--- src/rtl/leaf_packer_if.sv ---
// Beat-in / word-out bus for leaf_packer.
// A beat transfers on a rising edge where in_valid && in_ready; the source holds
// in_data/in_last stable while in_valid is high and in_ready is low. On the output
// side, out_en permits one pop per cycle and packet_valid qualifies packet_out.
interface leaf_packer_if #(
  parameter int WIDTH    = 32,
  parameter int IN_WIDTH = 8
);
  logic [IN_WIDTH-1:0] in_data;
  logic                in_valid;
  logic                in_last;
  logic                in_ready;
  logic                out_en;
  logic [WIDTH-1:0]    packet_out;
  logic                packet_valid;

  modport master (
    output in_data, in_valid, in_last, out_en,
    input  in_ready, packet_out, packet_valid
  );

  modport slave (
    input  in_data, in_valid, in_last, out_en,
    output in_ready, packet_out, packet_valid
  );
endinterface

--- src/rtl/leaf_packer.sv ---
// Packs IN_WIDTH beats little-endian into WIDTH-bit words, buffers them in a DEPTH-entry
// FIFO and emits one word per cycle. Optional counters under LEAF_PACKER_STATS_EN.
module leaf_packer #(
  parameter int WIDTH    = 32,
  parameter int IN_WIDTH = 8,
  parameter int DEPTH    = 4
) (
  input  logic          clk,
  input  logic          rst_n,
  leaf_packer_if.slave  bus
`ifdef LEAF_PACKER_STATS_EN
  ,
  output logic [15:0]   words_out,
  output logic [15:0]   stall_cycles
`endif
);
  localparam int BEATS = WIDTH / IN_WIDTH;
  localparam int IDX_W = (BEATS > 1) ? $clog2(BEATS) : 1;
  localparam int PTR_W = $clog2(DEPTH);
  localparam int CNT_W = $clog2(DEPTH + 1);

  if (((WIDTH % IN_WIDTH) != 0) || (BEATS < 2)) begin : g_bad_width
    $error("leaf_packer: WIDTH must be a multiple (>= 2x) of IN_WIDTH");
  end
  if ((DEPTH < 2) || ((DEPTH & (DEPTH - 1)) != 0)) begin : g_bad_depth
    $error("leaf_packer: DEPTH must be a power of two >= 2");
  end

  logic [IDX_W-1:0] r_beat_idx;
  logic [WIDTH-1:0] r_asm;
  logic [WIDTH-1:0] r_mem [DEPTH];
  logic [PTR_W-1:0] r_wr_ptr;
  logic [PTR_W-1:0] r_rd_ptr;
  logic [CNT_W-1:0] r_count;
  logic [WIDTH-1:0] r_packet_out;
  logic             r_packet_valid;

  logic             w_in_ready;
  logic             w_accept;
  logic             w_complete;
  logic             w_pop;
  logic [WIDTH-1:0] w_word;

  // in_ready depends only on registered count, never on out_en.
  assign w_in_ready = (r_count != CNT_W'(DEPTH));
  assign w_accept   = bus.in_valid && w_in_ready;
  assign w_complete = w_accept && (bus.in_last || (r_beat_idx == IDX_W'(BEATS - 1)));
  assign w_pop      = bus.out_en && (r_count != '0);

  always_comb begin
    w_word = r_asm;
    w_word[r_beat_idx*IN_WIDTH +: IN_WIDTH] = bus.in_data;
  end

  // Clearing on completion keeps lanes above a short frame's last beat at zero.
  always_ff @(posedge clk or negedge rst_n) begin
    if (!rst_n) begin
      r_beat_idx <= '0;
      r_asm      <= '0;
    end else if (w_accept) begin
      if (w_complete) begin
        r_beat_idx <= '0;
        r_asm      <= '0;
      end else begin
        r_beat_idx <= r_beat_idx + 1'b1;
        r_asm      <= w_word;
      end
    end
  end

  always_ff @(posedge clk or negedge rst_n) begin
    if (!rst_n) begin
      for (int i = 0; i < DEPTH; i++) r_mem[i] <= '0;
      r_wr_ptr <= '0;
      r_rd_ptr <= '0;
      r_count  <= '0;
    end else begin
      if (w_complete) begin
        r_mem[r_wr_ptr] <= w_word;
        r_wr_ptr        <= r_wr_ptr + 1'b1;
      end
      if (w_pop) r_rd_ptr <= r_rd_ptr + 1'b1;
      case ({w_complete, w_pop})
        2'b10:   r_count <= r_count + 1'b1;
        2'b01:   r_count <= r_count - 1'b1;
        default: r_count <= r_count;
      endcase
    end
  end

  // Output is driven to zero whenever no word is popped.
  always_ff @(posedge clk or negedge rst_n) begin
    if (!rst_n) begin
      r_packet_out   <= '0;
      r_packet_valid <= 1'b0;
    end else if (w_pop) begin
      r_packet_out   <= r_mem[r_rd_ptr];
      r_packet_valid <= 1'b1;
    end else begin
      r_packet_out   <= '0;
      r_packet_valid <= 1'b0;
    end
  end

  assign bus.in_ready     = w_in_ready;
  assign bus.packet_out   = r_packet_out;
  assign bus.packet_valid = r_packet_valid;

`ifdef LEAF_PACKER_STATS_EN
  logic [15:0] r_words_out;
  logic [15:0] r_stall_cycles;

  always_ff @(posedge clk or negedge rst_n) begin
    if (!rst_n) begin
      r_words_out    <= '0;
      r_stall_cycles <= '0;
    end else begin
      if (r_packet_valid && (r_words_out != 16'hFFFF))
        r_words_out <= r_words_out + 16'd1;
      if (bus.in_valid && !w_in_ready && (r_stall_cycles != 16'hFFFF))
        r_stall_cycles <= r_stall_cycles + 16'd1;
    end
  end

  assign words_out    = r_words_out;
  assign stall_cycles = r_stall_cycles;
`endif
endmodule

--- src/flat_wrapper.sv ---
// flat-port wrapper written by rule: the top's interface ports become plain ports
module leaf_packer_flat 
#(
  parameter int WIDTH    = 32,
  parameter int IN_WIDTH = 8,
  parameter int DEPTH    = 4
)
  (clk, rst_n, bus_in_data, bus_in_valid, bus_in_last, bus_out_en, bus_in_ready, bus_packet_out, bus_packet_valid);
  leaf_packer_if #(.WIDTH(WIDTH), .IN_WIDTH(IN_WIDTH)) bus_i ();
  input  logic clk;
  input  logic rst_n;
  input wire logic [$bits(bus_i.in_data)-1:0] bus_in_data;
  input wire logic [$bits(bus_i.in_valid)-1:0] bus_in_valid;
  input wire logic [$bits(bus_i.in_last)-1:0] bus_in_last;
  input wire logic [$bits(bus_i.out_en)-1:0] bus_out_en;
  output wire logic [$bits(bus_i.in_ready)-1:0] bus_in_ready;
  output wire logic [$bits(bus_i.packet_out)-1:0] bus_packet_out;
  output wire logic [$bits(bus_i.packet_valid)-1:0] bus_packet_valid;
  assign bus_i.in_data = bus_in_data;
  assign bus_i.in_valid = bus_in_valid;
  assign bus_i.in_last = bus_in_last;
  assign bus_i.out_en = bus_out_en;
  assign bus_in_ready = bus_i.in_ready;
  assign bus_packet_out = bus_i.packet_out;
  assign bus_packet_valid = bus_i.packet_valid;
  leaf_packer #(.WIDTH(WIDTH), .IN_WIDTH(IN_WIDTH), .DEPTH(DEPTH)) u_core (.clk(clk), .rst_n(rst_n), .bus(bus_i));
endmodule
--- config.mk ---
export PLATFORM = asap7
export DESIGN_NAME = leaf_packer_flat
export DESIGN_NICKNAME = d
export VERILOG_FILES = /design/src/rtl/leaf_packer_if.sv /design/src/rtl/leaf_packer.sv /design/src/flat_wrapper.sv
export SDC_FILE = /design/constraint.sdc
export NUM_CORES = 1
export LEC_CHECK = 0
export ABC_AREA = 1
export BUFFER_PORTS_ARGS = -buffer_cell BUFx2_ASAP7_75t_R
export CORE_ASPECT_RATIO = 1.5
export CORE_UTILIZATION = 60
export CORNER = BC
export DETAILED_ROUTE_END_ITERATION = 10
export GPL_ROUTABILITY_DRIVEN = 0
export PLACE_DENSITY_LB_ADDON = 0.12
export SKIP_CTS_REPAIR_TIMING = 1
export SKIP_LAST_GASP = 1
export SYNTH_ARGS = -nofsm -noshare
export SYNTH_HDL_FRONTEND = slang
export SYNTH_SLANG_ARGS = --single-unit
--- constraint.sdc ---
# times in ps, capacitances in fF
create_clock -name clk -period 320 [get_ports clk]
set_clock_uncertainty 20 [all_clocks]
set_input_delay 96 -clock clk [delete_from_list [all_inputs] [get_ports clk]]
set_output_delay 96 -clock clk [all_outputs]
set_load 2 [all_outputs]
==> results of run 1 <==
-- flip-flops by register name, indices dropped and copies added (netlist names) --
name and cells:
u_core.bus.packet_out 32, u_core.bus.packet_valid 1, u_core.r_asm 32, u_core.r_beat_idx 2, u_core.r_count 3, u_core.r_mem 128
u_core.r_rd_ptr 2, u_core.r_wr_ptr 2
-- synth_stat cells --
| library cell | n |
|---|---|
| AO21x1 | 142 |
| BUFx4f | 3 |
| DFFASRHQNx1 | 202 |
| AO22x1 | 32 |
| INVx1 | 78 |
| BUFx2 | 46 |
| AOI22x1 | 1 |
| NAND2x1 | 136 |
| NAND3x1 | 2 |
| AND3x1 | 19 |
| NOR2x1 | 23 |
| NOR2x2 | 5 |
| OAI21x1 | 132 |
| OA21x2 | 1 |
| XOR2x2 | 5 |
| BUFx3 | 13 |
| NAND2x2 | 1 |
| TIEHIx1 | 1 |
| AND2x2 | 22 |
| AOI21x1 | 13 |
| OAI22x1 | 20 |
-- path summary, 6_finish.rpt --
kind                                                            end  slack, ps  cells after the start
worst max-delay path                                   bus_in_ready         12                      4
worst min-delay path                   u_core.r_mem[85]$_DFFE_PN0P_         17                      1
worst max register to register         u_core.r_mem[20]$_DFFE_PN0P_         45                      8
worst min register to register         u_core.r_mem[85]$_DFFE_PN0P_         17                      1
max in group asynchronous              u_core.r_mem[71]$_DFFE_PN0P_        184                      2
min in group asynchronous       u_core.bus.packet_out[28]$_DFF_PN0_         19                      1
-- cell families after synthesis --
kind of cell	Yosys count	synth area share, %
AOI/OAI and AO/OA	341	26.0
other	1	0.0310
and+or+nand+nor	208	13.3
DFF	202	54.3
buffers and inverters	140	5.85
xor gates and xnor gates	5	0.568
-- stage by stage --
step | hold WS, ps | utilization [%] | setup slack (ps)
floorplan | 15.9 | - | 71.7
global placement | 17.0 | 67.0 | 39.2
detailed placement | 17.3 | 67.0 | 35.5
CTS | 17.5 | 69.5 | 5.76
global route | 15.5 | 69.6 | 3.77
finish | 17.3 | 69.6 | 12.3
-- area by class of cell --
class	count	area share, %
Clock buffer	39	3.65
Inverter	78	2.11
Multi-Input combinational cell	554	34.8
Sequential cell	202	47.4
Tap cell	138	2.49
Tie cell	202	5.46
Timing Repair Buffer	78	4.11
-- layer usage --
metal	up-vias	GRT usage, %
M7	-	0
M6	0	0
M5	0	1.82
M4	52	1.89
M3	496	24.5
M2	5021	23.7
M1	3258	-
-- power groups by stage --
| stage | clock, W | sequential, W | combinational (W) |
|---|---|---|---|
| after global routing | 0.000817 | 0.00163 | 0.00183 |
| after floorplan | 0 | 0.00160 | 0.00148 |
| after global placement | 0 | 0.00162 | 0.00173 |
| final | 0.000784 | 0.00161 | 0.00174 |
| after detailed placement | 0 | 0.00163 | 0.00174 |
| after CTS | 0.000787 | 0.00161 | 0.00175 |
==> metrics, run 1 <==
P&R area growth vs syn 14.6%; crit-path leading delay family flip-flops; vias in the first global route roughly 8.3k; Peak Freq 3250 MHz; Die X about 15 µm; Post-Route WL approximately 2.6 mm; Storage cell area 76.6 µm²; M3 Wirelength 1.46 mm; design area 162 µm²; ranking of synthesized cells by area DFFASRHQNx1 54%, OAI21x1 11%, AO21x1 8.8%; Critical Path RT roughly 200 ps; DR iter-0 viols 250; Pleak 67.8 nW; via count 8827; full die area 302 µm²; CTS Buf Count 22; Max VDD drop roughly 0.0060 V; setup TNS 0 ps; Inst Count DP 1252; Pwr Density 25600 nW/µm²; Die Ht 20.8 µm; Syn. warnings 1; Clock Power Share 18.9%; Hold Vio Cnt, Final 0; all-layer global routing usage 10.7%; vias per cell slightly below 7; Tcrit/Tclk final between 90% and 100%; drt drc 0; cell area after synthesis 141 µm²; CP arrival about 190 ps; Internal Power 0.00254 W; Final Max Tran Viols 0; RSZ-0062 raised after global routing no; Multi-input gate area 56.3 µm²; Starting Density 60.7%; sequential share of the synthesized area 54.3%; Worst-path clk slew 13 ps; Hold WC Path Type register to register; clock buffer depth 3; Min Clock Period, post-route roughly 310 ps; filler instances 1254; Area after DPL 156 µm²; hold path startpoint u_core.r_mem[85]$_DFFE_PN0P_; CP max-delay cell DFFASRHQNx1; wire length on M4 around 260 µm; Non-Filler Instances 1291; First-pass DRT Iterations 3; # diodes 0; max_cap viols 0; syn avg cell area between 0.15 and 0.2 µm²; peak fanout along the critical path 4; share of layout cells above drive strength 1 13.4%; # IOs 47; most frequent cells in the layout 202 x DFFASRHQNx1, 202 x TIEHIx1, 142 x AO21x1; Nets 1151; synthesized flop and latch total 202; sw power between 0.0015 and 0.002 W; combinational group share of total power 42.1%; crit-path max cell delay between 50 and 60 ps; reg2reg start u_core.r_beat_idx[0]$_DFFE_PN0P_; wl on M2 slightly above 800 µm; Worst-Skew Late Latency 70 ps; final setup fails 0; worst path bufs/invs 2; ANT nets after route 0; Synth Instances 897; outcome completed; Core Area 232 µm²; Clock Sinks 202; # port buffers 46; Worst-Margin Slew 200 ps; DR WL/cell 2.00 µm; cell taking the most area after synthesis DFFASRHQNx1; CP Capture Type primary output; highest metal used M5; Sequential Power Share 38.9%; first-pass GRT wire length 4.23 mm; remaining global-route overflow 0; CTS H-Tree Depth 1; sw frac 38.6%; top cell type's share of synthesized area 54.3%; Power Total between 0.004 and 0.005 W; crit path from u_core.r_count[1]$_DFFE_PN0P_; crit path kind register to primary output; critical-path cell list NAND2x2, INVx1, NAND2x1, BUFx2; Root Buffer BUFx4; post-synth cell types 21; largest net degree at the start of global routing 48; TritonCTS clock tree done; slew margin rel. 37.6%; HPWL Detailed 1.78 mm; row count 69; Setup crit start kind register
(Power assumes the default switching activity.)
==> run 2, diff against run 1 <==
==> constraint.sdc (replaced) <==
# times in ps, capacitances in fF
create_clock -name clk -period 348 [get_ports clk]
set_clock_uncertainty 20 [all_clocks]
set_input_delay 104.4 -clock clk [delete_from_list [all_inputs] [get_ports clk]]
set_output_delay 104.4 -clock clk [all_outputs]
set_load 2 [all_outputs]
==> metrics, run 2 (synthesized netlist as in run 1, its figures left out) <==
peak fanout along the critical path 4; crit path from u_core.r_count[0]$_DFFE_PN0P_; vias per cell 6.92; Pleak slightly below 70 nW; # diodes 0; first-pass GRT wire length 4.33 mm; worst path bufs/invs 2; M3 Wirelength about 1.5 mm; Die Ht 20.8 µm; Final Max Tran Viols 0; slew margin rel. 56.3%; HPWL Detailed 1.82 mm; share of layout cells above drive strength 1 13.3%; drt drc 0; Min Clock Period, post-route between 300 and 400 ps; Core Area 232 µm²; final setup fails 0; Internal Power about 0.0023 W; Critical Path End bus_in_ready; ANT nets after route 0; CTS Buf Count 22; R2R setup slack about 65 ps; Clock Sinks 202; sw power between 0.001 and 0.0015 W; setup TNS 0 ps; most frequent cells in the layout 202 x DFFASRHQNx1, 202 x TIEHIx1, 142 x AO21x1; TritonCTS clock tree done; crit-path max cell delay approximately 52 ps; DR iter-0 viols 205; reg2reg start u_core.r_beat_idx[0]$_DFFE_PN0P_; P&R area growth vs syn 14.8%; Worst-Skew Late Latency between 70 and 80 ps; outcome completed; CP max-delay cell DFFASRHQNx1; crit-path leading delay family flip-flops; Root Buffer BUFx4; clock buffer depth 3; First-pass DRT Iterations 4; cells on worst reg2reg path 8; sw frac 39.3%; combinational group share of total power ~43%; Die X roughly 15 µm; fin util between 60% and 70%; Power Total 0.00376 W; Inst Count DP 1255; design area 162 µm²; Max VDD drop approximately 0.0058 V; most used cell, CP NAND2x1; Hold WC Path Type register to register; # IOs between 40 and 50; largest net degree at the start of global routing 65; via count slightly below 9k; Pwr Density 23200 nW/µm²; wire length on M4 about 280 µm; R2R Path End u_core.r_mem[10]$_DFFE_PN0P_; wl on M2 879 µm; DR WL/cell 2.08 µm; Worst path depth 4; vias in the first global route 8375; Post-Route WL 2.69 mm; highest metal used M5; largest register by flop count u_core.r_mem; RSZ-0062 raised after global routing no; Critical Path RT 224 ps; Peak Freq 3120 MHz; Area after DPL roughly 160 µm²; Nets ~1.2k; Hold Vio Cnt, Final 0; Non-Filler Instances 1292; max reg flops 128; Worst-path clk slew 13 ps; # port buffers 46; Worst-Margin Slew 140 ps; Tcrit/Tclk final between 90% and 100%; row count 69; all-layer global routing usage 11.1%; max_cap viols 0; remaining global-route overflow 0; CTS H-Tree Depth 1; crit path kind register to primary output; Starting Density about 61%; Clock Power Share around 18%; Sequential Power Share between 30 and 40%; CP arrival 196 ps; critical-path cell list NAND2x1, INVx1, NAND2x1, BUFx2; full die area 302 µm²; Setup crit start kind register; CP Capture Type primary output
## run 2: worst min path at each step
stage | start | end | depth (start not counted)
floorplan | u_core.r_mem[68]$_DFFE_PN0P_ | u_core.r_mem[68]$_DFFE_PN0P_ | 1
global placement | u_core.r_mem[87]$_DFFE_PN0P_ | u_core.r_mem[87]$_DFFE_PN0P_ | 1
detailed placement | u_core.r_mem[70]$_DFFE_PN0P_ | u_core.r_mem[70]$_DFFE_PN0P_ | 1
CTS | u_core.r_mem[3]$_DFFE_PN0P_ | u_core.r_mem[3]$_DFFE_PN0P_ | 1
global route | u_core.r_mem[122]$_DFFE_PN0P_ | u_core.r_mem[122]$_DFFE_PN0P_ | 1
finish | u_core.r_mem[122]$_DFFE_PN0P_ | u_core.r_mem[122]$_DFFE_PN0P_ | 1
## run 2: layout make-up
cell class / instances / area (µm²)
flip-flops and latches: 202 / 76.6
tie cells: 202 / 8.84
clock buffers: 36 / 5.22
repair buffers: 81 / 7.32
fillers: 1233 / 70.5
inverters: 78 / 3.41
clock inverters: 1 / 0.321
well taps: 138 / 4.02
multi-input cells: 554 / 56.2
## run 2: power by group through the flow
stage          Clock [W]  Combinational, W  Sequential (W)
6_report        0.000672           0.00161         0.00148
3_5_place_dp           0           0.00161         0.00150
2_1_floorplan          0           0.00136         0.00147
5_1_grt         0.000703           0.00169         0.00150
3_3_place_gp           0           0.00160         0.00150
4_1_cts         0.000676           0.00161         0.00148
## run 2: metal layers
| layer | vias to the layer above | GRT usage (%) |
|---|---|---|
| M1 | 3262 | - |
| M2 | 5099 | 25.2 |
| M3 | 523 | 24.9 |
| M4 | 51 | 1.81 |
| M5 | 0 | 1.94 |
| M6 | 0 | 0 |
| M7 | - | 0 |
## run 2: worst reg2reg max path, delay by kind of cell, from the launching register on
| kind | cells | stage delay, ps |
|---|---|---|
| AND/OR/NAND/NOR | 6 | 156 |
| flip-flops | 1 | 50 |
| buffers and inverters | 1 | 41 |
| AO/OA/AOI/OAI | 1 | 10 |
## run 2: metrics by stage
| stage | setup WS (ps) | hold WS [ps] |
|---|---|---|
| CTS | 26.9 | 17.7 |
| global route | 18.5 | 18.4 |
| global placement | 46.3 | 17.0 |
| finish | 27.4 | 17.4 |
| floorplan | 91.3 | 15.9 |
| detailed placement | 43.5 | 17.5 |
